The PDK used here is ASAP7 with modified .lib files: the timing, capacitance and power values were changed, while the .lef, .gds and wire RC files are unchanged. All results below are for the modified .lib, and differ from what the original PDK gives.

==> src/rtl/ps2_kbd_pkg.sv <==
// Shared types and scan-code constants for the PS/2 keyboard scan-code decoder.
package ps2_kbd_pkg;

   typedef enum logic [1:0] {
      ST_IDLE,
      ST_E0,
      ST_F0,
      ST_E0F0
   } kbd_state_t;

   localparam logic [7:0] SC_EXT    = 8'hE0;
   localparam logic [7:0] SC_BRK    = 8'hF0;
   localparam logic [7:0] SC_LSHIFT = 8'h12;
   localparam logic [7:0] SC_RSHIFT = 8'h59;
   localparam logic [7:0] SC_CAPS   = 8'h58;

   typedef struct packed {
      logic [7:0] code;
      logic [7:0] ascii;
      logic       ext;
      logic       brk;
   } kbd_event_t;

   // Odd parity over code+parity bit, and the stop bit must be high.
   function automatic logic frame_ok(input logic [9:0] frame);
      return (^frame[8:0]) & frame[9];
   endfunction

endpackage

==> src/rtl/ps2_ascii_lut.sv <==
// Combinational scan-code set 2 to ASCII translation for letters, digits, space, enter, backspace.
module ps2_ascii_lut (
   input  logic [7:0] code,
   input  logic       shift,
   input  logic       caps,
   output logic [7:0] ascii
);

   logic [7:0] lower;
   logic       letter;

   always_comb begin
      lower  = 8'h00;
      letter = 1'b0;
      ascii  = 8'h00;
      case (code)
         8'h1C: begin lower = "a"; letter = 1'b1; end
         8'h32: begin lower = "b"; letter = 1'b1; end
         8'h21: begin lower = "c"; letter = 1'b1; end
         8'h23: begin lower = "d"; letter = 1'b1; end
         8'h24: begin lower = "e"; letter = 1'b1; end
         8'h2B: begin lower = "f"; letter = 1'b1; end
         8'h34: begin lower = "g"; letter = 1'b1; end
         8'h33: begin lower = "h"; letter = 1'b1; end
         8'h43: begin lower = "i"; letter = 1'b1; end
         8'h3B: begin lower = "j"; letter = 1'b1; end
         8'h42: begin lower = "k"; letter = 1'b1; end
         8'h4B: begin lower = "l"; letter = 1'b1; end
         8'h3A: begin lower = "m"; letter = 1'b1; end
         8'h31: begin lower = "n"; letter = 1'b1; end
         8'h44: begin lower = "o"; letter = 1'b1; end
         8'h4D: begin lower = "p"; letter = 1'b1; end
         8'h15: begin lower = "q"; letter = 1'b1; end
         8'h2D: begin lower = "r"; letter = 1'b1; end
         8'h1B: begin lower = "s"; letter = 1'b1; end
         8'h2C: begin lower = "t"; letter = 1'b1; end
         8'h3C: begin lower = "u"; letter = 1'b1; end
         8'h2A: begin lower = "v"; letter = 1'b1; end
         8'h1D: begin lower = "w"; letter = 1'b1; end
         8'h22: begin lower = "x"; letter = 1'b1; end
         8'h35: begin lower = "y"; letter = 1'b1; end
         8'h1A: begin lower = "z"; letter = 1'b1; end
         8'h16: ascii = shift ? "!" : "1";
         8'h1E: ascii = shift ? "@" : "2";
         8'h26: ascii = shift ? "#" : "3";
         8'h25: ascii = shift ? "$" : "4";
         8'h2E: ascii = shift ? "%" : "5";
         8'h36: ascii = shift ? "^" : "6";
         8'h3D: ascii = shift ? "&" : "7";
         8'h3E: ascii = shift ? "*" : "8";
         8'h46: ascii = shift ? "(" : "9";
         8'h45: ascii = shift ? ")" : "0";
         8'h29: ascii = 8'h20;
         8'h5A: ascii = 8'h0D;
         8'h66: ascii = 8'h08;
         default: ascii = 8'h00;
      endcase
      if (letter) begin
         ascii = (shift ^ caps) ? (lower - 8'h20) : lower;
      end
   end

endmodule

==> src/rtl/ps2_scancode_decoder.sv <==
// PS/2 frame checker, E0/F0 prefix tracker, modifier latch and key-event FIFO.
// Build option KBD_BREAK_EVENTS_EN: also queue key releases with out_brk=1.
module ps2_scancode_decoder
   import ps2_kbd_pkg::*;
#(
   parameter  int FIFO_DEPTH = 8,
   localparam int PTR_W      = $clog2(FIFO_DEPTH)
) (
   input  logic       clk,
   input  logic       rst,
   input  logic       in_done,
   input  logic [9:0] in_data,
   output logic       out_valid,
   input  logic       out_ready,
   output logic [7:0] out_code,
   output logic [7:0] out_ascii,
   output logic       out_ext,
   output logic       out_brk,
   output logic       shift_o,
   output logic       caps_o,
   output logic       err_frame,
   output logic       overflow
);

`ifdef KBD_BREAK_EVENTS_EN
   localparam logic BRK_EN = 1'b1;
`else
   localparam logic BRK_EN = 1'b0;
`endif

   localparam logic [PTR_W:0] PTR_ONE = {{PTR_W{1'b0}}, 1'b1};

   logic       done_d;
   logic       rise;
   logic [9:0] data_p1;
   logic       vld_p1;
   logic [7:0] code_p1;
   logic       good_p1;

   kbd_state_t state, state_nxt;
   logic       evt;
   logic       evt_ext;
   logic       evt_brk;

   logic       lshift_held, rshift_held, caps_held;
   logic [7:0] lut_ascii;
   kbd_event_t evt_word;
   kbd_event_t head;

   logic [PTR_W:0] wr_ptr, rd_ptr;
   kbd_event_t     mem [FIFO_DEPTH];
   logic           empty, full, pop, push_req, push;

   assign rise = in_done & ~done_d;

   // Stage 0 -> 1: capture the frame on the rising edge of done
   always_ff @(posedge clk or negedge rst) begin
      if (!rst) begin
         done_d <= 1'b0;
         vld_p1 <= 1'b0;
      end else begin
         done_d <= in_done;
         vld_p1 <= rise;
      end
   end

   always_ff @(posedge clk) begin
      if (rise) data_p1 <= in_data;
   end

   assign code_p1   = data_p1[7:0];
   assign good_p1   = frame_ok(data_p1);
   assign err_frame = vld_p1 & ~good_p1;

   // Stage 1: prefix tracking and event completion
   always_ff @(posedge clk or negedge rst) begin
      if (!rst) state <= ST_IDLE;
      else      state <= state_nxt;
   end

   always_comb begin
      state_nxt = state;
      evt       = 1'b0;
      evt_ext   = (state == ST_E0) || (state == ST_E0F0);
      evt_brk   = (state == ST_F0) || (state == ST_E0F0);
      if (vld_p1) begin
         if (!good_p1) begin
            state_nxt = ST_IDLE;
         end else if (code_p1 == SC_EXT) begin
            state_nxt = ST_E0;
         end else if (code_p1 == SC_BRK) begin
            state_nxt = evt_ext ? ST_E0F0 : ST_F0;
         end else begin
            evt       = 1'b1;
            state_nxt = ST_IDLE;
         end
      end
   end

   // Caps toggles only on the first make, so typematic repeats are ignored
   always_ff @(posedge clk or negedge rst) begin
      if (!rst) begin
         lshift_held <= 1'b0;
         rshift_held <= 1'b0;
         caps_held   <= 1'b0;
         caps_o      <= 1'b0;
      end else if (evt && !evt_ext) begin
         if (code_p1 == SC_LSHIFT) lshift_held <= ~evt_brk;
         if (code_p1 == SC_RSHIFT) rshift_held <= ~evt_brk;
         if (code_p1 == SC_CAPS) begin
            if (evt_brk) begin
               caps_held <= 1'b0;
            end else begin
               if (!caps_held) caps_o <= ~caps_o;
               caps_held <= 1'b1;
            end
         end
      end
   end

   assign shift_o = lshift_held | rshift_held;

   ps2_ascii_lut u_lut (
      .code  (code_p1),
      .shift (shift_o),
      .caps  (caps_o),
      .ascii (lut_ascii)
   );

   always_comb begin
      evt_word.code  = code_p1;
      evt_word.ascii = evt_ext ? 8'h00 : lut_ascii;
      evt_word.ext   = evt_ext;
      evt_word.brk   = evt_brk;
   end

   // Stage 1 -> 2: event FIFO, extra pointer bit separates full from empty
   assign empty     = (wr_ptr == rd_ptr);
   assign full      = (wr_ptr[PTR_W] != rd_ptr[PTR_W]) &&
                      (wr_ptr[PTR_W-1:0] == rd_ptr[PTR_W-1:0]);
   assign out_valid = ~empty;
   assign pop       = out_valid & out_ready;
   assign push_req  = evt & (BRK_EN | ~evt_brk);
   assign push      = push_req & (~full | pop);
   assign overflow  = push_req & full & ~pop;

   always_ff @(posedge clk or negedge rst) begin
      if (!rst) begin
         wr_ptr <= '0;
         rd_ptr <= '0;
      end else begin
         if (push) wr_ptr <= wr_ptr + PTR_ONE;
         if (pop)  rd_ptr <= rd_ptr + PTR_ONE;
      end
   end

   always_ff @(posedge clk) begin
      if (push) mem[wr_ptr[PTR_W-1:0]] <= evt_word;
   end

   assign head      = mem[rd_ptr[PTR_W-1:0]];
   assign out_code  = out_valid ? head.code  : 8'h00;
   assign out_ascii = out_valid ? head.ascii : 8'h00;
   assign out_ext   = out_valid & head.ext;
   assign out_brk   = out_valid & head.brk;

endmodule

==> config.mk <==
export PLATFORM = asap7
export DESIGN_NAME = ps2_scancode_decoder
export DESIGN_NICKNAME = d
export VERILOG_FILES = /design/src/rtl/ps2_kbd_pkg.sv /design/src/rtl/ps2_ascii_lut.sv /design/src/rtl/ps2_scancode_decoder.sv
export SDC_FILE = /design/constraint.sdc
export NUM_CORES = 1
export LEC_CHECK = 0
export BUFFER_PORTS_ARGS = -buffer_cell BUFx2_ASAP7_75t_R
export CAP_MARGIN = 10
export CORE_MARGIN = 0.75
export CORE_UTILIZATION = 53
export CORNER = WC
export DETAILED_ROUTE_END_ITERATION = 6
export PLACE_DENSITY = 0.75
export SLEW_MARGIN = 20
export SYNTH_ARGS = -nofsm -noshare
export SYNTH_HDL_FRONTEND = slang
export SYNTH_SLANG_ARGS = --single-unit
export WC_NLDM_LIB_FILES = /design/modified/asap7sc7p5t_AO_RVT_SS_nldm_211120.lib /design/modified/asap7sc7p5t_INVBUF_RVT_SS_nldm_220122.lib /design/modified/asap7sc7p5t_OA_RVT_SS_nldm_211120.lib /design/modified/asap7sc7p5t_SIMPLE_RVT_SS_nldm_211120.lib /design/modified/asap7sc7p5t_SEQ_RVT_SS_nldm_220123.lib
==> constraint.sdc <==
# times in ps, capacitances in fF
create_clock -name clk -period 1060 [get_ports clk]
set_clock_uncertainty 15 [all_clocks]
set_input_delay 53 -clock clk [delete_from_list [all_inputs] [get_ports clk]]
set_output_delay 53 -clock clk [all_outputs]
set_load 5 [all_outputs]
==> asap7_excerpts/config.mk <==
# From asap7/config.mk (excerpt)
# A value set with ?= is a default, which the design's own settings replace.
export DONT_USE_CELLS          = *x1p*_ASAP7* *xp*_ASAP7*
export DONT_USE_CELLS          += SDF* ICG*
export MIN_ROUTING_LAYER       ?= M2
export MIN_CLK_ROUTING_LAYER   ?= M4
export MAX_ROUTING_LAYER       ?= M7
==> asap7_excerpts/tech.lef <==
# From asap7/lef/asap7_tech_1x_201209.lef (excerpt)
LAYER M1
  TYPE ROUTING ;
  DIRECTION VERTICAL ;
  PITCH 0.036 ;
  WIDTH 0.018 ;
END M1
LAYER M2
  TYPE ROUTING ;
  DIRECTION HORIZONTAL ;
  WIDTH 0.018 ;
  PITCH 0.045 0.036 ;
END M2
LAYER M3
  TYPE ROUTING ;
  DIRECTION VERTICAL ;
  PITCH 0.036 ;
  WIDTH 0.018 ;
END M3
LAYER M4
  TYPE ROUTING ;
  DIRECTION HORIZONTAL ;
  PITCH 0.048 ;
  WIDTH 0.024 ;
END M4
LAYER M5
  TYPE ROUTING ;
  DIRECTION VERTICAL ;
  PITCH 0.048 ;
  WIDTH 0.024 ;
END M5
LAYER M6
  TYPE ROUTING ;
  DIRECTION HORIZONTAL ;
  PITCH 0.064 ;
  WIDTH 0.032 ;
END M6
LAYER M7
  TYPE ROUTING ;
  DIRECTION VERTICAL ;
  PITCH 0.064 ;
  WIDTH 0.032 ;
  TYPE ROUTING ;
  DIRECTION VERTICAL ;
END M7
# From asap7/lef/asap7sc7p5t_28_R_1x_220121a.lef (excerpt)
SITE asap7sc7p5t
  CLASS CORE ;
  SIZE 0.054 BY 0.270 ;
END asap7sc7p5t
==> asap7_excerpts/setRC.tcl <==
# From asap7/setRC.tcl (excerpt)
# kohm/um and fF/um, for estimates until the routed wires are extracted.
set_layer_rc -layer M2 -resistance 4.62311E-02 -capacitance 1.84542E-01
set_layer_rc -layer M3 -resistance 3.63251E-02 -capacitance 1.53955E-01
set_layer_rc -layer M4 -resistance 2.03083E-02 -capacitance 1.89434E-01
set_layer_rc -layer M5 -resistance 1.93005E-02 -capacitance 1.71593E-01
set_layer_rc -layer M6 -resistance 1.18619E-02 -capacitance 1.76146E-01
set_layer_rc -layer M7 -resistance 1.25311E-02 -capacitance 1.47030E-01
set_wire_rc -signal -resistance 3.23151E-02 -capacitance 1.73323E-01
set_wire_rc -clock -resistance 5.13971E-02 -capacitance 1.44549E-01
==> asap7_excerpts/modified/cells.lib <==
/* Modified .lib (not the original ASAP7 values) */
/* Excerpt of the modified library that the flow read. It holds, for a selection of cell families,
   the type with the most instances after synthesis of run 1. It also covers part of the worst setup
   path after synthesis of run 1. Delay tables are given for some arcs of that path, cut to the rows
   and columns near its slews and loads. Where several tables fit an arc's edges, the slowest sets
   its delay; tables that set no delay on this path are left out. Further tables are examples, with
   their first few index points only. All files have the units and conditions of the first.
   Everything else is left out. */
/* /design/modified/asap7sc7p5t_AO_RVT_SS_nldm_211120.lib (modified) */
library (asap7sc7p5t_AO_RVT_SS_nldm_211120) {
  delay_model : table_lookup;
  capacitive_load_unit (1,ff);
  leakage_power_unit : "1pW";
  time_unit : "1ps";
  voltage_unit : "1V";
  input_threshold_pct_fall : 50;
  input_threshold_pct_rise : 50;
  nom_voltage : 0.63;
  output_threshold_pct_fall : 50;
  output_threshold_pct_rise : 50;
  slew_lower_threshold_pct_fall : 10;
  slew_lower_threshold_pct_rise : 10;
  slew_upper_threshold_pct_fall : 90;
  slew_upper_threshold_pct_rise : 90;
  lu_table_template (delay_template_7x7_x1) {
    variable_1 : input_net_transition;
    variable_2 : total_output_net_capacitance;
  }
  cell (AO21x1_ASAP7_75t_R) {
    area : 0.08748;
    leakage_power () {
      value : 2169.98;
    }
    pin (Y) {
      direction : output;
      function : "(A1 * A2) + (B)";
      timing () {
        related_pin : "A1";
        timing_sense : positive_unate;
        timing_type : combinational;
        cell_rise (delay_template_7x7_x1) {
          index_1 ("5, 10");
          index_2 ("0.72, 1.44");
          values ( \
            "32.8707, 39.8654", \
            "34.5528, 41.5517" \
          );
        }
      }
    }
    pin (A1) {
      direction : input;
      capacitance : 0.689438;
    }
    pin (A2) {
      direction : input;
      capacitance : 0.707858;
    }
    pin (B) {
      direction : input;
      capacitance : 0.709049;
    }
  }
}
/* /design/modified/asap7sc7p5t_INVBUF_RVT_SS_nldm_220122.lib (modified) */
library (asap7sc7p5t_INVBUF_RVT_SS_nldm_211120) {
  lu_table_template (delay_template_7x7_x1) {
    variable_1 : input_net_transition;
    variable_2 : total_output_net_capacitance;
  }
  cell (BUFx2_ASAP7_75t_R) {
    area : 0.0729;
    leakage_power () {
      value : 3922.67;
    }
    pin (Y) {
      direction : output;
      function : "A";
    }
    pin (A) {
      direction : input;
      capacitance : 0.521695;
    }
  }
  cell (BUFx4f_ASAP7_75t_R) {
    area : 0.11664;
    pin (Y) {
      direction : output;
      function : "A";
      timing () {
        related_pin : "A";
        timing_sense : positive_unate;
        timing_type : combinational;
        cell_fall (delay_template_7x7_x1) {
          index_1 ("40, 80, 160");
          index_2 ("5.76, 11.52, 23.04");
          values ( \
            "60.1931, 71.1241, 91.1362", \
            "75.2801, 86.5794, 106.993", \
            "95.1738, 107.215, 127.956" \
          );
        }
      }
    }
    pin (A) {
      direction : input;
      capacitance : 0.97707;
    }
  }
  cell (BUFx6f_ASAP7_75t_R) {
    area : 0.1458;
    pin (Y) {
      direction : output;
      function : "A";
      timing () {
        related_pin : "A";
        timing_sense : positive_unate;
        timing_type : combinational;
        cell_fall (delay_template_7x7_x1) {
          index_1 ("20, 40, 80");
          index_2 ("2.88, 5.76, 11.52");
          values ( \
            "40.3315, 45.0695, 52.9733", \
            "49.9643, 54.7347, 62.5971", \
            "64.149, 69.278, 77.6096" \
          );
        }
      }
    }
    pin (A) {
      direction : input;
      capacitance : 1.15282;
    }
  }
  cell (INVx1_ASAP7_75t_R) {
    area : 0.04374;
    leakage_power () {
      value : 990.021;
    }
    pin (Y) {
      direction : output;
      function : "!A";
      timing () {
        related_pin : "A";
        timing_sense : negative_unate;
        timing_type : combinational;
        cell_rise (delay_template_7x7_x1) {
          index_1 ("5, 10");
          index_2 ("0.72, 1.44");
          values ( \
            "9.63795, 14.1846", \
            "11.3543, 15.9323" \
          );
        }
      }
    }
    pin (A) {
      direction : input;
      capacitance : 0.700307;
    }
  }
}
/* /design/modified/asap7sc7p5t_OA_RVT_SS_nldm_211120.lib (modified) */
library (asap7sc7p5t_OA_RVT_SS_nldm_211120) {
  lu_table_template (delay_template_7x7_x1) {
    variable_1 : input_net_transition;
    variable_2 : total_output_net_capacitance;
  }
  power_lut_template (power_template_7x7_x1) {
    variable_1 : input_transition_time;
    variable_2 : total_output_net_capacitance;
  }
  cell (OA21x2_ASAP7_75t_R) {
    area : 0.10206;
    leakage_power () {
      value : 5116.14;
    }
    pin (Y) {
      direction : output;
      function : "(A1 * B) + (A2 * B)";
      timing () {
        related_pin : "B";
        timing_sense : positive_unate;
        timing_type : combinational;
        when : "(A1 * !A2)";
        cell_rise (delay_template_7x7_x1) {
          index_1 ("10, 20, 40");
          index_2 ("1.44, 2.88");
          values ( \
            "47.7937, 56.2364", \
            "51.4475, 59.9064", \
            "58.6737, 67.1277" \
          );
        }
      }
      internal_power () {
        related_pin : "B";
        when : "(!A1 * A2)";
        rise_power (power_template_7x7_x1) {
          index_1 ("5, 10, 20");
          index_2 ("1.44, 2.88");
          values ( \
            "0.228506, 0.238544", \
            "0.225308, 0.234993", \
            "0.219909, 0.228678" \
          );
        }
      }
    }
    pin (A1) {
      direction : input;
      capacitance : 0.718207;
    }
    pin (A2) {
      direction : input;
      capacitance : 0.760094;
    }
    pin (B) {
      direction : input;
      capacitance : 0.744251;
    }
  }
}
/* /design/modified/asap7sc7p5t_SIMPLE_RVT_SS_nldm_211120.lib (modified) */
library (asap7sc7p5t_SIMPLE_RVT_SS_nldm_211120) {
  lu_table_template (delay_template_7x7_x1) {
    variable_1 : input_net_transition;
    variable_2 : total_output_net_capacitance;
  }
  power_lut_template (power_template_7x7_x1) {
    variable_1 : input_transition_time;
    variable_2 : total_output_net_capacitance;
  }
  cell (AND2x2_ASAP7_75t_R) {
    area : 0.08748;
    leakage_power () {
      value : 3410.27;
    }
    pin (Y) {
      direction : output;
      function : "(A * B)";
    }
    pin (A) {
      direction : input;
      capacitance : 0.572795;
    }
    pin (B) {
      direction : input;
      capacitance : 0.627697;
    }
  }
  cell (AND4x2_ASAP7_75t_R) {
    area : 0.11664;
    pin (Y) {
      direction : output;
      function : "(A * B * C * D)";
      timing () {
        related_pin : "D";
        timing_sense : positive_unate;
        timing_type : combinational;
        cell_fall (delay_template_7x7_x1) {
          index_1 ("5, 10, 20");
          index_2 ("2.88, 5.76");
          values ( \
            "45.3768, 56.5356", \
            "47.94, 59.1186", \
            "52.9223, 64.11" \
          );
        }
      }
    }
    pin (A) {
      direction : input;
      capacitance : 0.706455;
    }
    pin (B) {
      direction : input;
      capacitance : 0.652986;
    }
    pin (C) {
      direction : input;
      capacitance : 0.64834;
    }
    pin (D) {
      direction : input;
      capacitance : 0.670962;
    }
  }
  cell (NAND2x1_ASAP7_75t_R) {
    area : 0.08748;
    leakage_power () {
      value : 2814.92;
    }
    pin (Y) {
      direction : output;
      function : "(!A) + (!B)";
      timing () {
        related_pin : "B";
        timing_sense : negative_unate;
        timing_type : combinational;
        cell_rise (delay_template_7x7_x1) {
          index_1 ("20, 40, 80");
          index_2 ("0.72, 1.44, 2.88");
          values ( \
            "21.935, 27.8996, 39.8336", \
            "28.8819, 36.7346, 49.0281", \
            "38.4664, 49.1402, 65.7819" \
          );
        }
      }
      internal_power () {
        related_pin : "B";
        rise_power (power_template_7x7_x1) {
          index_1 ("5, 10, 20");
          index_2 ("0.72, 1.44, 2.88");
          values ( \
            "0.205929, 0.21237, 0.217056", \
            "0.197472, 0.205537, 0.211123", \
            "0.190904, 0.195255, 0.203398" \
          );
        }
      }
    }
    pin (A) {
      direction : input;
      capacitance : 0.869405;
    }
    pin (B) {
      direction : input;
      capacitance : 0.868977;
    }
  }
  cell (NOR2x1_ASAP7_75t_R) {
    area : 0.08748;
    leakage_power () {
      value : 3056.72;
    }
    pin (Y) {
      direction : output;
      function : "(!A * !B)";
      timing () {
        related_pin : "A";
        timing_sense : negative_unate;
        timing_type : combinational;
        cell_rise (delay_template_7x7_x1) {
          index_1 ("5, 10, 20");
          index_2 ("0.72, 1.44");
          values ( \
            "11.4347, 15.2477", \
            "12.773, 16.6143", \
            "15.0898, 18.9599" \
          );
        }
      }
    }
    pin (A) {
      direction : input;
      capacitance : 0.911999;
    }
    pin (B) {
      direction : input;
      capacitance : 0.926984;
    }
  }
  cell (OR3x1_ASAP7_75t_R) {
    area : 0.08748;
    leakage_power () {
      value : 1562.26;
    }
    pin (Y) {
      direction : output;
      function : "(A) + (B) + (C)";
    }
    pin (A) {
      direction : input;
      capacitance : 0.697457;
    }
    pin (B) {
      direction : input;
      capacitance : 0.648847;
    }
    pin (C) {
      direction : input;
      capacitance : 0.649508;
    }
  }
  cell (OR3x2_ASAP7_75t_R) {
    area : 0.10206;
    pin (Y) {
      direction : output;
      function : "(A) + (B) + (C)";
      timing () {
        related_pin : "B";
        timing_sense : positive_unate;
        timing_type : combinational;
        cell_fall (delay_template_7x7_x1) {
          index_1 ("40, 80, 160");
          index_2 ("2.88, 5.76");
          values ( \
            "89.1212, 102.631", \
            "100.857, 114.461", \
            "118.292, 132.542" \
          );
        }
      }
    }
    pin (A) {
      direction : input;
      capacitance : 0.69817;
    }
    pin (B) {
      direction : input;
      capacitance : 0.646125;
    }
    pin (C) {
      direction : input;
      capacitance : 0.683636;
    }
  }
  cell (TIEHIx1_ASAP7_75t_R) {
    area : 0.04374;
    leakage_power () {
      value : 1.64764;
    }
    pin (H) {
      direction : output;
      function : "1";
    }
  }
  cell (XNOR2x2_ASAP7_75t_R) {
    area : 0.16038;
    leakage_power () {
      value : 6953.52;
    }
    pin (Y) {
      direction : output;
      function : "(A * B) + (!A * !B)";
      timing () {
        related_pin : "A";
        timing_sense : positive_unate;
        timing_type : combinational;
        when : "B";
        cell_rise (delay_template_7x7_x1) {
          index_1 ("5, 10");
          index_2 ("1.44, 2.88, 5.76");
          values ( \
            "40.2824, 47.7165, 60.5614", \
            "41.9541, 49.3909, 62.237" \
          );
        }
      }
    }
    pin (A) {
      direction : input;
      capacitance : 1.01948;
    }
    pin (B) {
      direction : input;
      capacitance : 0.970434;
    }
  }
}
/* /design/modified/asap7sc7p5t_SEQ_RVT_SS_nldm_220123.lib (modified) */
library (asap7sc7p5t_SEQ_RVT_SS_nldm_220123) {
  lu_table_template (delay_template_7x7) {
    variable_1 : input_net_transition;
    variable_2 : total_output_net_capacitance;
  }
  power_lut_template (passive_power_template_7x1) {
    variable_1 : input_transition_time;
  }
  cell (DFFHQNx1_ASAP7_75t_R) {
    area : 0.2916;
    leakage_power () {
      value : 6831.68;
    }
    pin (QN) {
      direction : output;
      function : "IQN";
      timing () {
        related_pin : "CLK";
        timing_sense : non_unate;
        timing_type : rising_edge;
        cell_fall (delay_template_7x7) {
          index_1 ("5, 10, 20");
          index_2 ("0.72, 1.44");
          values ( \
            "63.4278, 71.0714", \
            "65.0957, 72.7353", \
            "68.425, 76.0646" \
          );
        }
      }
    }
    pin (CLK) {
      direction : input;
      capacitance : 0.460037;
      internal_power () {
        when : "(!D * !QN)";
        fall_power (passive_power_template_7x1) {
          index_1 ("5, 10");
          values ( \
            "0.776239, 0.772622" \
          );
        }
      }
    }
    pin (D) {
      direction : input;
      capacitance : 0.540468;
    }
    ff (IQN,IQNN) {
      clocked_on : "CLK";
      next_state : "!D";
    }
  }
}
The following results are with the modified .lib, not the original.
Word-level counts from Yosys, hierarchy flattened
Memory sizes are Yosys's and may differ from the RTL's.
Cells that the tools add are included.
{"block": "totals", "mem_bits_rw": 144, "memories": 1, "regBits": 26, "elab_cells": 125}
{"name": "mem", "words": 8, "word_bits": 18, "rd": 1, "rd_ports_with_merged_regs": 0, "wr": 1, "line": "ps2_scancode_decoder.sv:51", "rtl": "kbd_event_t mem [FIFO_DEPTH];"}
{"block": "classes", "n_addsub": 3, "n_mux": 29, "eq_ne": 50, "n_reduce_logical": 11, "bitwise": 21}
{"operator": "equality test 8 x 6 -> 1 bit, second input constant", "n": 23}
{"operator": "one-hot mux 7 bit (26 select lines)", "n": 1}
{"operator": "one-hot mux 8 bit (13 select lines)", "n": 1}
{"operator": "equality test 8 x 7 -> 1 bit, second input constant", "n": 11}
{"operator": "equality test 8 x 5 -> 1 bit, second input constant", "n": 8}
{"operator": "2-to-1 mux 5 bit", "n": 8}
{"operator": "2-to-1 mux 8 bit", "n": 5}
{"operator": "OR reduction 26 bit", "n": 1}
{"operator": "equality test 8 bit, second input constant", "n": 2}
{"operator": "2-to-1 mux 7 bit", "n": 2}
{"operator": "AND 1 bit", "n": 10}
{"operator": "2-to-1 mux 1 bit", "n": 9}
{"operator": "parity 9 bit", "n": 1}
{"operator": "adder 4 x 1 -> 4 bit, second input constant", "n": 2}
{"operator": "inverter 1 bit", "n": 8}
{"operator": "subtractor 7 x 6 -> 8 bit, second input constant", "n": 1}
{"operator": "2-to-1 mux 2 bit", "n": 3}
{"operator": "AND reduction 2 bit", "n": 3}
{"operator": "equality test 2 bit, second input constant", "n": 2}
{"operator": "equality test 4 bit", "n": 1}
{"operator": "AND reduction 4 bit", "n": 1}
{"operator": "equality test 3 bit", "n": 1}
{"operator": "equality test 2 x 1 -> 1 bit, second input constant", "n": 1}
{"operator": "logical AND 1 bit", "n": 2}
{"operator": "other kinds (5)", "n": 7}

Logic depth before layout (Yosys ltp)
Gate-level depths: netlist of run 1.
{"block": "logic_depth", "depth_word": 9, "mapped_depth": 10, "ltp_nobuf": 8}

Modules after synthesis
Synthesis of run 1 repeated with hierarchy kept, for this count alone.
{"block": "unflattened", "cells_unflattened": 1046, "area_unflattened_um2": 133.451}
{"module": "ps2_scancode_decoder", "cells_per_inst": 931, "area_per_inst_um2": 122.399, "instances": 1, "seq_area_each_um2": 50.972}
{"module": "ps2_ascii_lut", "cells_per_inst": 115, "area_per_inst_um2": 11.052, "instances": 1, "seq_area_each_um2": 0.000}

Worst setup path after synthesis of run 1
OpenSTA, ideal clock, no wires.
{"block": "synth_timing", "path_kind": "register -> register", "startpoint": "reg data_p1[3]", "endpoint": "mem mem[6][12] in the netlist's numbering", "path_buffers": 3, "stages_incl_launch_ff": 11, "arrival_ps": 660.0, "setup_time_ps": 27.6, "t_required_ps": 1017.4, "setup_slack_ps": 357.3, "cell_sequence": "DFFHQNx1 > BUFx6f > AND4x1 > AND4x2 > OR2x2 > OR3x2 > BUFx4f > OR3x2 > BUFx6f > NAND2x1 > OA21x2"}
{"block": "synth_between", "elab_chain_len": 9, "elab_cells_between_ends": 12, "classes_between": "2 x eq/ne; 6 x mux; 3 x bitwise; 1 x reduce/logical"}
{"element": "from (decl)", "line": "ps2_scancode_decoder.sv:35", "rtl": "logic [9:0] data_p1;"}
{"element": "from (signal assigned)", "line": "ps2_scancode_decoder.sv:68", "rtl": "if (rise) data_p1 <= in_data;"}
{"element": "equality test 8 bit", "line": "ps2_scancode_decoder.sv:91", "rtl": "end else if (code_p1 == SC_BRK) begin"}
{"element": "2-to-1 mux 1 bit", "line": "ps2_scancode_decoder.sv:91"}
{"element": "2-to-1 mux 1 bit", "line": "ps2_scancode_decoder.sv:89", "rtl": "end else if (code_p1 == SC_EXT) begin"}
{"element": "2-to-1 mux 1 bit (*)", "line": "ps2_scancode_decoder.sv:87", "rtl": "if (!good_p1) begin"}
{"element": "2-to-1 mux 1 bit (*)", "line": "ps2_scancode_decoder.sv:86", "rtl": "if (vld_p1) begin"}
{"element": "AND 1 bit (*)", "line": "ps2_scancode_decoder.sv:143", "rtl": "assign push_req = evt & (BRK_EN | ~evt_brk);"}
{"element": "AND 1 bit (*)", "line": "ps2_scancode_decoder.sv:144", "rtl": "assign push = push_req & (~full | pop);"}
{"element": "2-to-1 mux 1 bit (*)", "line": "ps2_scancode_decoder.sv:158", "rtl": "if (push) mem[wr_ptr[PTR_W-1:0]] <= evt_word;"}
{"element": "2-to-1 mux 1 bit (implied by the code) (*)", "line": "ps2_scancode_decoder.sv:158"}
{"element": "to (decl)", "line": "ps2_scancode_decoder.sv:51"}
Mark *: on every way between the ends. The rest lies on a longest branch, timed or not.

Worst setup path in the final report of run 1
{"block": "layout_timing", "startpoint": "reg rd_ptr[0]", "endpoint": "out out_code[0]"}
{"block": "layout_between", "elab_chain_len": 2, "elab_cells_between_ends": 3, "classes_between": "1 x eq/ne; 1 x mux; 1 x memory"}
{"element": "from (decl)", "line": "ps2_scancode_decoder.sv:50", "rtl": "logic [PTR_W:0] wr_ptr, rd_ptr;"}
{"element": "from (signal assigned)", "line": "ps2_scancode_decoder.sv:153", "rtl": "if (pop) rd_ptr <= rd_ptr + PTR_ONE;"}
{"element": "memory read (8 x 18 bit) / equality test 4 bit (equally long branches)"}
{"element": "2-to-1 mux 8 bit (*)", "line": "ps2_scancode_decoder.sv:162", "rtl": "assign out_code = out_valid ? head.code : 8'h00;"}
{"element": "to (decl)", "line": "ps2_scancode_decoder.sv:15", "rtl": "output logic [7:0] out_code,"}
Marked as above.

Use of the excerpt's cells after synthesis of run 1
{"lib_cell": "NAND2x1", "n": 153, "area_um2": 13.384}
{"lib_cell": "DFFHQNx1", "n": 146, "area_um2": 42.574}
{"lib_cell": "INVx1", "n": 93, "area_um2": 4.068}
{"lib_cell": "OA21x2", "n": 91, "area_um2": 9.287}
{"lib_cell": "AND2x2", "n": 46, "area_um2": 4.024}
{"lib_cell": "AO21x1", "n": 45, "area_um2": 3.937}
{"lib_cell": "OR3x1", "n": 45, "area_um2": 3.937}
{"lib_cell": "BUFx2", "n": 44, "area_um2": 3.208}
{"lib_cell": "NOR2x1", "n": 32, "area_um2": 2.799}
{"lib_cell": "XNOR2x2", "n": 17, "area_um2": 2.726}
{"lib_cell": "BUFx6f", "n": 6, "area_um2": 0.875}
{"lib_cell": "BUFx4f", "n": 5, "area_um2": 0.583}
{"lib_cell": "AND4x2", "n": 3, "area_um2": 0.350}
{"lib_cell": "OR3x2", "n": 2, "area_um2": 0.204}
{"lib_cell": "TIEHIx1", "n": 1, "area_um2": 0.044}
{"lib_cell": "types not in the excerpt (27)", "n": 251, "area_um2": 32.091}
{"lib_cell": "all cells", "n": 980, "area_um2": 124.090}

Worst setup path after synthesis of run 1, arc by arc
OpenSTA, ideal clock, no wires.
{"block": "synth_path_start", "path_kind": "register -> register", "launch_clk_at_ps": 0.0}
{"lib_cell": "DFFHQNx1", "pins": "CLK -> QN", "edge_in_out": "rise -> fall", "input_transition_ps": 0.0, "load_fF": 1.15, "arc_delay_ps": 66.3, "out_arrival_ps": 66.3}
{"lib_cell": "BUFx6f", "pins": "A -> Y", "edge_in_out": "fall -> fall", "input_transition_ps": 33.4, "load_fF": 6.16, "arc_delay_ps": 52.1, "out_arrival_ps": 118.4}
{"lib_cell": "AND4x1", "pins": "D -> Y", "edge_in_out": "fall -> fall", "input_transition_ps": 25.3, "load_fF": 0.66, "arc_delay_ps": 43.2, "out_arrival_ps": 161.6}
{"lib_cell": "AND4x2", "pins": "D -> Y", "edge_in_out": "fall -> fall", "input_transition_ps": 19.9, "load_fF": 3.24, "arc_delay_ps": 54.2, "out_arrival_ps": 215.9}
{"lib_cell": "OR2x2", "pins": "B -> Y", "edge_in_out": "fall -> fall", "input_transition_ps": 33.9, "load_fF": 1.88, "arc_delay_ps": 59.5, "out_arrival_ps": 275.3}
{"lib_cell": "OR3x2", "pins": "C -> Y", "edge_in_out": "fall -> fall", "input_transition_ps": 27.2, "load_fF": 2.83, "arc_delay_ps": 86.3, "out_arrival_ps": 361.6}
{"lib_cell": "BUFx4f", "pins": "A -> Y", "edge_in_out": "fall -> fall", "input_transition_ps": 41.0, "load_fF": 8.54, "arc_delay_ps": 65.8, "out_arrival_ps": 427.5}
{"lib_cell": "OR3x2", "pins": "B -> Y", "edge_in_out": "fall -> fall", "input_transition_ps": 40.2, "load_fF": 4.12, "arc_delay_ps": 95.0, "out_arrival_ps": 522.5}
{"lib_cell": "BUFx6f", "pins": "A -> Y", "edge_in_out": "fall -> fall", "input_transition_ps": 49.3, "load_fF": 7.61, "arc_delay_ps": 60.7, "out_arrival_ps": 583.1}
{"lib_cell": "NAND2x1", "pins": "B -> Y", "edge_in_out": "fall -> rise", "input_transition_ps": 29.5, "load_fF": 0.74, "arc_delay_ps": 25.5, "out_arrival_ps": 608.6}
{"lib_cell": "OA21x2", "pins": "B -> Y", "edge_in_out": "rise -> rise", "input_transition_ps": 34.6, "load_fF": 0.54, "arc_delay_ps": 51.4, "out_arrival_ps": 660.0}
{"block": "synth_path_end", "arrival_ps": 660.0, "t_required_ps": 1017.4, "setup_slack_ps": 357.3}

The following results are with the modified .lib, not the original.
==> results of run 1 <==
-- cells in the final DEF (no fill, tap or decap), types with 14 or more instances in the layout --
cell         instances
AO22x1              14
OR3x1               45
AND3x1              38
NOR2x1              32
AOI21x1             14
INVx1               92
TIEHIx1             16
DFFASRHQNx1         16
AO21x1              45
AND2x2              46
BUFx10              16
OA211x2             73
XNOR2x2             17
NAND2x1            153
OA21x2              91
BUFx2               91
DFFHQNx1           146
-- tightest hold or removal path: stages --
cell and delay [ps]:
BUFx2 27, BUFx2 34, BUFx2 34, AO21x1 33, BUFx2 35
-- metal layers --
metal,vias up,GRT usage [%],routed length [um]
M2,4844,27.3,981
M7,-,0,0
M1,3435,-,-
M6,0,0,3
M3,527,23.5,1330
M4,36,2.72,254
M5,4,2.09,37
-- power by group --
group          internal, mW  switching, mW  total, mW
Clock                 0.150         0.0601      0.210
Combinational         0.261          0.190      0.454
Sequential            0.380         0.0362      0.417
Total                 0.791          0.287       1.08
-- final timing paths --
path                                to       start  depth (start not counted)
min reg2reg                  mem[2][0]   mem[2][0]                          1
max                        out_code[0]   rd_ptr[0]                          8
max reg2reg                 mem[2][13]  data_p1[7]                          8
max in group asynchronous    rd_ptr[0]         rst                          5
min                         data_p1[9]  in_data[9]                          5
min in group asynchronous       done_d         rst                          5
-- cells in the mapped netlist, drive strengths merged --
library cell,n
AND2,49
AND3,40
AND4,12
AND5,3
AO21,45
AO211,1
AO22,15
AO221,2
AO32,10
AO33,1
AOI21,14
BUF,75
DFFASRHQN,16
DFFHQN,146
INV,98
NAND2,153
NAND3,1
NOR2,32
NOR3,4
OA21,91
OA211,73
OAI21,2
OR2,6
OR3,47
OR4,13
OR5,7
TIEHI,1
TIELO,1
XNOR2,20
XOR2,2
-- sequential cells by signal, indices dropped and copies added, names as in the netlist --
| signal | count |
|---|---|
| data_p1 | 10 |
| caps_held | 1 |
| rshift_held | 1 |
| done_d | 1 |
| mem | 136 |
| wr_ptr | 4 |
| state | 2 |
| caps_o | 1 |
| lshift_held | 1 |
| vld_p1 | 1 |
| rd_ptr | 4 |
-- through the flow --
step                      util [%]  setup slack [ps]  cell area, um2  std cells  power (mW)
final                         59.5              76.0             138       1174        1.08
after global routing          59.5              49.2             138       1174        1.10
after CTS                     59.1              77.8             137       1170        1.07
after detailed placement      54.9               172             127       1096       0.867
after global placement        54.4               178             126       1087       0.863
after floorplan                  -               357             125        995       0.818
-- logic make-up after synthesis --
group	share of synthesized area, %
compound gates	22.1
xor+xnor	2.88
flops	39.2
other cells	0.0705
simple gates	26.9
buf+inv	8.84
-- layout make-up --
type | count | area, um2
repair buffers | 110 | 9.39
multi-input cells | 643 | 64.4
tie cells | 17 | 0.744
flip-flops and latches | 162 | 48.6
well taps | 112 | 3.27
inverters | 98 | 4.39
fillers | 1177 | 93.6
clock inverters | 8 | 0.933
clock buffers | 24 | 5.74
==> impl_metrics.env, run 1 <==
export IMPL_status="completed"
export IMPL_grt_pass1_vias=7895
export IMPL_ys_warn_count=1
export IMPL_cp_num_buf_inv=4
export IMPL_arrival_ps=916
export IMPL_grt_usage_pct=11.4
export IMPL_drive_gt1_share_pct=37.3
export IMPL_place_port_buffers=35
export IMPL_leakage_nw=3380
export IMPL_path_clk_slew_ps=39
export IMPL_yosysTopAreaCellShare_pct=34.3
export IMPL_slowest_delay_ps=162
export IMPL_avgSynthCellArea_um2=0.127
export IMPL_tns_ps=0
export IMPL_gp_congestion=0.562
export IMPL_final_max_slew_viol_count=0
export IMPL_grt_ovfl_total=0
export IMPL_rsz0062_at_grt="false"
export IMPL_vias=8846
export IMPL_syn_area_um2=124
export IMPL_fin_nets=1063
export IMPL_synth_area_leader_cell="DFFHQNx1"
export IMPL_area_delta_synth_final_pct=10.8
export IMPL_holdBufCountCts=42
export IMPL_worst_slew_pin_transition_ps=264
export IMPL_htreeDepth=4
export IMPL_path_delay_family="buffers and inverters"
export IMPL_routed_via_density=7.53
export IMPL_cts_buffers=17
export IMPL_period_minus_slack_ps=984
export IMPL_yosysSeqAreaShare_pct=39.2
export IMPL_ys_seq_elements=162
export IMPL_die_area_um2=282
export IMPL_grt_max_degree=65
export IMPL_worstPathCellList="BUFx5, BUFx12f, BUFx16f, NAND2x1, OA211x2, OR3x1, AND3x1, BUFx2"
export IMPL_dpl_hpwl_um=1730
export IMPL_drt_iter0_markers=245
export IMPL_reg2reg_setup_slack_ps=153
export IMPL_finalSetupViolations=0
export IMPL_die_y_um=16.8
export IMPL_netlist_cell_type_count=42
export IMPL_cts_resized=0
export IMPL_cts_tree="built"
export IMPL_initial_core_util_pct=53.7
export IMPL_synthTopCellsByArea="DFFHQNx1 34%, NAND2x1 11%, OA21x2 7.5%, OA211x2 6.9%, DFFASRHQNx1 4.9%"
export IMPL_min_period_over_period_pct=92.8
export IMPL_rows=56
export IMPL_drtAntennaViolNets=0
export IMPL_critPathKind="reg -> out"
export IMPL_cp_end_kind="primary output"
export IMPL_insertedDiodeCount=0
export IMPL_power_density_mw_per_mm2=7860
export IMPL_clk_latency_ps=189
export IMPL_critical_path_slowest_cell="DFFASRHQNx1"
export IMPL_fmax_ghz=1.02
export IMPL_irDropWorstVdd_mv=4.24
export IMPL_core_area_um2=231
export IMPL_max_cap_violations=0
export IMPL_die_w_um=16.8
export IMPL_cts_setup_buffers=0
export IMPL_root_buffer="BUFx4"
export IMPL_post_drt_wl_per_cell_um=2.22
export IMPL_cp_start_kind="flop"
export IMPL_hold_class="in -> reg"
export IMPL_relSlewSlack_pct=17.4
export IMPL_path_max_fanout=26
export IMPL_critPathRequiredTime_ps=992
export IMPL_grt_pass1_wl_um=4090
export IMPL_holdWs_ps=13.7
export IMPL_io_pins=37
export IMPL_hold_violations=0
export IMPL_numClockSinks=162
export IMPL_drc=0
export IMPL_synthCells=980
export IMPL_wirelength_um=2610
export IMPL_drtPass1Iterations=6
export IMPL_clockBufferDepth=2
Power figures use the tool's default switching activity.
==> run 2, diff against run 1 <==
Settings changed: SYNTH_HIERARCHICAL set to 1, SYNTH_MINIMUM_KEEP_SIZE set to 0.
The following results are with the modified .lib, not the original.
==> run 2 against run 1 <==
  * Synthesized cell count grew 6.7%
  * Clock-buffer cell count fell by 5
  * Sequential power grew 13%
  * Largest cell class unchanged
  * Area after synthesis increased by 7.5%
==> impl_metrics.env, run 2 <==
export IMPL_final_cell_mix="154 x DFFHQNx1, 122 x AND3x1, 103 x INVx1, 99 x AOI21x1, 94 x BUFx2"
export IMPL_io_pins=37
export IMPL_irDropWorstVdd_mv=3.80
export IMPL_syn_area_um2=133
export IMPL_grt_ovfl_total=0
export IMPL_hold_violations=0
export IMPL_core_area_um2=248
export IMPL_wl_m3_um=1500
export IMPL_clockBufferDepth=2
export IMPL_cp_start_kind="flop"
export IMPL_pwr_share_seq_pct=40.9
export IMPL_r2r_end="mem[6][7]"
export IMPL_top_layer="M5"
export IMPL_die_area_um2=302
export IMPL_drtPass1Iterations=4
export IMPL_grt_usage_pct=11.9
export IMPL_power_total_mw=1.15
export IMPL_drt_iter0_markers=361
export IMPL_fin_nets=1131
export IMPL_r2r_cells=10
export IMPL_place_port_buffers=36
export IMPL_routed_wl_m4_um=360
export IMPL_arrival_ps=956
export IMPL_period_minus_slack_ps=1024
export IMPL_cts_setup_buffers=0
export IMPL_synthTopCellsByArea="DFFHQNx1 34%, AOI21x1 8.7%, AND3x1 8.0%, OA211x2 6.5%, AO21x1 6.0%"
export IMPL_path_clk_slew_ps=41
export IMPL_htreeDepth=4
export IMPL_die_y_um=17.4
export IMPL_clk_latency_ps=191
export IMPL_dpl_hpwl_um=1900
export IMPL_dp_slack_ps=85.6
export IMPL_cts_buffers=17
export IMPL_ys_seq_elements=170
export IMPL_postPlaceCellArea_um2=136
export IMPL_final_max_slew_viol_count=0
export IMPL_p_int_uw=812
export IMPL_grt_max_degree=69
export IMPL_setup_slack_ps=36.4
export IMPL_min_period_over_period_pct=96.6
export IMPL_layout_commonest_cell="DFFHQNx1"
export IMPL_power_density_mw_per_mm2=7920
export IMPL_grt_pass1_wl_um=4570
export IMPL_numClockSinks=170
export IMPL_grt_pass1_vias=8704
export IMPL_wirelength_um=2940
export IMPL_worst_slew_pin_transition_ps=247
export IMPL_synthCells=1046
export IMPL_swShare_pct=29.4
export IMPL_ys_warn_count=33
export IMPL_leakage_nw=3390
export IMPL_drtAntennaViolNets=0
export IMPL_fill_cells=1230
export IMPL_initial_core_util_pct=53.9
export IMPL_post_drt_wl_per_cell_um=2.36
export IMPL_gp_congestion=0.589
export IMPL_p_clk_share_pct=14.2
export IMPL_vias=9855
export IMPL_critPathRequiredTime_ps=992
export IMPL_insertedDiodeCount=0
export IMPL_finalSetupViolations=0
export IMPL_yosysSeqAreaShare_pct=38.2
export IMPL_synth_area_leader_cell="DFFHQNx1"
export IMPL_path_max_fanout=53
export IMPL_rows=58
export IMPL_hold_class="in -> async"
export IMPL_r2r_start="data_p1[2]"
export IMPL_synth_top_flop_cell="DFFHQNx1"
export IMPL_netlist_cell_type_count=40
export IMPL_cts_tree="built"
export IMPL_reg2reg_setup_slack_ps=53
export IMPL_max_cap_violations=0
export IMPL_fmax_ghz=0.977
export IMPL_drc=0
export IMPL_wirelength_m2_um=1040
export IMPL_synth_common_cells="154 x DFFHQNx1, 122 x AND3x1, 104 x INVx1, 99 x AOI21x1, 92 x AO21x1"
export IMPL_stdcell_area_um2=146
export IMPL_tns_ps=0
export IMPL_avgSynthCellArea_um2=0.128
export IMPL_yosysTopAreaCellShare_pct=33.7
export IMPL_cp_end_kind="primary output"
export IMPL_routed_via_density=7.91
export IMPL_power_switching_uw=340
export IMPL_async_reset_ff_share_pct=9.41
export IMPL_drive_gt1_share_pct=29.8
export IMPL_largest_reg_flops=144
export IMPL_status="completed"
export IMPL_comb_power_share_pct=45.0
export IMPL_area_delta_synth_final_pct=9.25
export IMPL_yosysMostFrequentCell="DFFHQNx1"
export IMPL_rsz0062_at_grt="false"
export IMPL_critPathKind="reg -> out"
export IMPL_root_buffer="BUFx4"
export IMPL_relSlewSlack_pct=22.9
export IMPL_holdWs_ps=11.2
export IMPL_die_w_um=17.4
-- run 2: metal layers --
metal	track usage (%)	vias to the layer above
M1	-	3719
M3	24.8	740
M2	27.9	5330
M4	3.34	66
M6	0	0
M5	1.84	0
M7	0	-
-- run 2: worst max-delay path by stage --
stage | startpoint | end | slack [ps]
after floorplan | data_p1[1] | mem[6][7] | 194
after global placement | data_p1[6] | mem[1][7] | 105
after detailed placement | data_p1[5] | mem[7][1] | 86
after CTS | rd_ptr[0] | out_ascii[3] | 6
after global routing | rd_ptr[0] | out_ascii[5] | 15
final | rd_ptr[0] | out_ascii[6] | 36
-- run 2: cell type report --
class | count | area (um2) | share of cell area [%]
Multi-Input combinational cell | 674 | 68.3 | 46.8
Clock inverter | 13 | 1.02 | 0.700
Tie cell | 17 | 0.744 | 0.510
Timing Repair Buffer | 130 | 12.7 | 8.74
Sequential cell | 170 | 51.0 | 35.0
Tap cell | 116 | 3.38 | 2.32
Inverter | 107 | 4.75 | 3.26
Clock buffer | 19 | 3.92 | 2.69
-- run 2: kinds of logic after synthesis --
group / after synthesis / share of synthesized area (%)
simple gates: 321 / 22.0
xor+xnor: 22 / 2.68
compound gates: 331 / 26.5
buf+inv: 200 / 10.6
flops: 170 / 38.2
other cells: 2 / 0.0656
-- run 2: repair_timing --
action | CTS | global route
hold buffers | 41 | 0
setup endpoints to repair | 0 | 8
endpoints found under the hold margin | 30 | 0
gates resized for setup | 0 | 5
-- run 2: worst max-delay path, stage by stage (launching register included) --
cell,delay (ps)
DFFASRHQNx1,94
BUFx8,97
BUFx12f,92
BUFx16f,60
BUFx12f,64
NAND2x1,23
OA211x2,88
OR3x1,71
AND3x1,47
BUFx2,66
-- run 2: power by group through the flow --
stage	Sequential, mW	Combinational (mW)	Clock (mW)
after floorplan	0.478	0.436	0
after global placement	0.483	0.487	0
after detailed placement	0.484	0.496	0
after CTS	0.472	0.502	0.164
after global routing	0.475	0.535	0.169
final	0.472	0.519	0.164
-- run 2: through the flow --
step / cells / utilization (%)
4_1_cts: 1236 / 57.9
5_1_grt: 1246 / 58.8
6_report: 1246 / 58.8
3_3_place_gp: 1147 / 53.8
2_1_floorplan: 1061 / -
3_5_place_dp: 1163 / 54.7
==> run 3, diff against run 2 <==
Clock period 1060 ps to 1025 ps, I/O delays scaled along.
The following results are with the modified .lib, not the original.
==> run 3 against run 2 <==
  * Clock power rose by 12%
  * Sequential power up 3%
  * Core utilization down 0.13 points
  * Die area did not move
  * Wire length is 1.3% lower
  * First-iteration DRC count down 25%
  * Sequential share of layout area up 0.077 points
  * Register-to-register slack worse by 8 ps
  * Critical endpoint is now out_code[3]
  * Largest power group unchanged
==> impl_metrics.env, run 3 (synthesized netlist as in run 2, its figures left out) <==
export IMPL_pwr_share_seq_pct=40.6
export IMPL_r2r_end="mem[1][7]"
export IMPL_hold_class="in -> reg"
export IMPL_core_area_um2=248
export IMPL_power_total_mw=1.20
export IMPL_grt_ovfl_total=0
export IMPL_vias=9778
export IMPL_drtPass1Iterations=4
export IMPL_relSlewSlack_pct=21.8
export IMPL_period_minus_slack_ps=987
export IMPL_p_clk_share_pct=15.4
export IMPL_path_max_fanout=44
export IMPL_path_clk_slew_ps=42
export IMPL_leakage_nw=3330
export IMPL_hold_violations=0
export IMPL_tns_ps=0
export IMPL_hold_start="in_data[3]"
export IMPL_cts_tree="built"
export IMPL_die_y_um=17.4
export IMPL_crit_top_cell="OA211x2"
export IMPL_clockBufferDepth=2
export IMPL_fin_nets=1125
export IMPL_reg2reg_setup_slack_ps=46
export IMPL_r2r_start="data_p1[6]"
export IMPL_rows=58
export IMPL_dpl_hpwl_um=1890
export IMPL_cp_end_kind="primary output"
export IMPL_power_switching_uw=352
export IMPL_area_delta_synth_final_pct=9.01
export IMPL_wl_m3_um=1470
export IMPL_grt_max_degree=63
export IMPL_drive_gt1_share_pct=29.4
export IMPL_place_port_buffers=36
export IMPL_power_density_mw_per_mm2=8250
export IMPL_cts_buffers=17
export IMPL_initial_core_util_pct=53.9
export IMPL_grt_usage_pct=11.9
export IMPL_layout_commonest_cell="DFFHQNx1"
export IMPL_drt_iter0_markers=272
export IMPL_gp_congestion=0.586
export IMPL_critPathRequiredTime_ps=959
export IMPL_slowest_delay_ps=135
export IMPL_htreeDepth=4
export IMPL_largest_reg_flops=144
export IMPL_routed_wl_m4_um=338
export IMPL_final_max_slew_viol_count=0
export IMPL_drtAntennaViolNets=0
export IMPL_worst_slew_pin_transition_ps=250
export IMPL_cts_setup_buffers=0
export IMPL_max_cap_violations=0
export IMPL_min_period_over_period_pct=96.3
export IMPL_grt_pass1_wl_um=4520
export IMPL_critPathKind="reg -> out"
export IMPL_grt_pass1_vias=8664
export IMPL_holdWs_ps=10.6
export IMPL_arrival_ps=921
export IMPL_rsz0062_at_grt="false"
export IMPL_comb_power_share_pct=44.0
export IMPL_clk_latency_ps=191
export IMPL_whs_path_depth=5
export IMPL_drc=0
export IMPL_worstPathCellList="BUFx5, BUFx3, OA211x2, OR3x1, OA211x2, BUFx2"
export IMPL_numClockSinks=170
export IMPL_die_w_um=17.4
export IMPL_fmax_ghz=1.01
export IMPL_wirelength_m2_um=1060
export IMPL_routed_via_density=7.89
export IMPL_insertedDiodeCount=0
export IMPL_final_cell_mix="154 x DFFHQNx1, 122 x AND3x1, 104 x INVx1, 99 x AOI21x1, 93 x BUFx2"
export IMPL_cp_start_kind="flop"
export IMPL_io_pins=37
export IMPL_die_area_um2=302
export IMPL_fill_cells=1243
export IMPL_swShare_pct=29.4
export IMPL_status="completed"
export IMPL_whs_endpoint="data_p1[3]"
export IMPL_finalSetupViolations=0
export IMPL_wirelength_um=2900
export IMPL_r2r_cells=10
export IMPL_root_buffer="BUFx4"
export IMPL_critical_path_slowest_cell="BUFx3"
export IMPL_irDropWorstVdd_mv=3.98
export IMPL_p_int_uw=844
export IMPL_post_drt_wl_per_cell_um=2.34
## run 3: cell types whose count changed in the layout (fill, tap and decap cells not counted), moves of 2 or more
cell and change:
INVx3 -3, BUFx5 +2, INVx4 -2, BUFx6f -3, INVx2 -2, BUFx4f -2
INVx5 +3
## run 3: repair_timing
item,CTS,global route
endpoints found under the hold margin,30,0
setup endpoints to repair,3,4
hold buffers,41,0
gates resized for setup,1,4
## run 3: worst max-delay path by stage
stage               startpoint            to  slack (ps)  cells after the start
global route         rd_ptr[1]   out_code[3]           7                      6
finish               rd_ptr[1]   out_code[3]          38                      6
detailed placement  data_p1[6]     mem[1][7]          71                     10
floorplan           data_p1[1]     mem[6][7]         159                     11
global placement    data_p1[6]     mem[6][7]          80                     10
CTS                  rd_ptr[0]  out_ascii[5]          12                      7
## run 3: cell type report
type                       count  area [um2]  area share (%)
multi-input combinational    674        68.3            46.9
sequential                   170        51.0            35.0
timing repair buffer         124        11.8            8.08
inverter                     107        4.74            3.26
clock buffer                  20        4.32            2.97
tap                          116        3.38            2.33
clock inverter                12        1.31           0.902
tie                           17       0.744           0.511
## run 3: power by group through the flow
stage | Sequential [mW] | Clock, mW | Combinational (mW)
after detailed placement | 0.500 | 0 | 0.509
after global routing | 0.491 | 0.190 | 0.545
final | 0.487 | 0.184 | 0.528
after global placement | 0.500 | 0 | 0.505
after floorplan | 0.494 | 0 | 0.451
after CTS | 0.487 | 0.185 | 0.515
## run 3: stage by stage
step	instances	worst slack, ps	utilization [%]	area [um2]
after floorplan	1061	159	-	134
after global placement	1147	80.2	53.8	133
after detailed placement	1161	70.9	54.5	135
after CTS	1234	11.7	58.0	144
after global routing	1240	7.35	58.7	145
final	1240	37.5	58.7	145
## run 3: per-layer routing
layer  track usage, %  vias to the layer above  part of all wire (%)
M7                  0                        -                     0
M6                  0                        0                     0
M5               1.73                        0                   1.1
M4               3.40                       44                    12
M3               24.8                      675                    51
M2               27.8                     5353                    36
M1                  -                     3706                     -
## run 3: critical path, delay by kind of cell, from the launching register on
family	cells	cell delay, ps
AOI/OAI and AO/OA	2	226
DFF	1	95
buffers and inverters	3	317
and+or+nand+nor	1	71
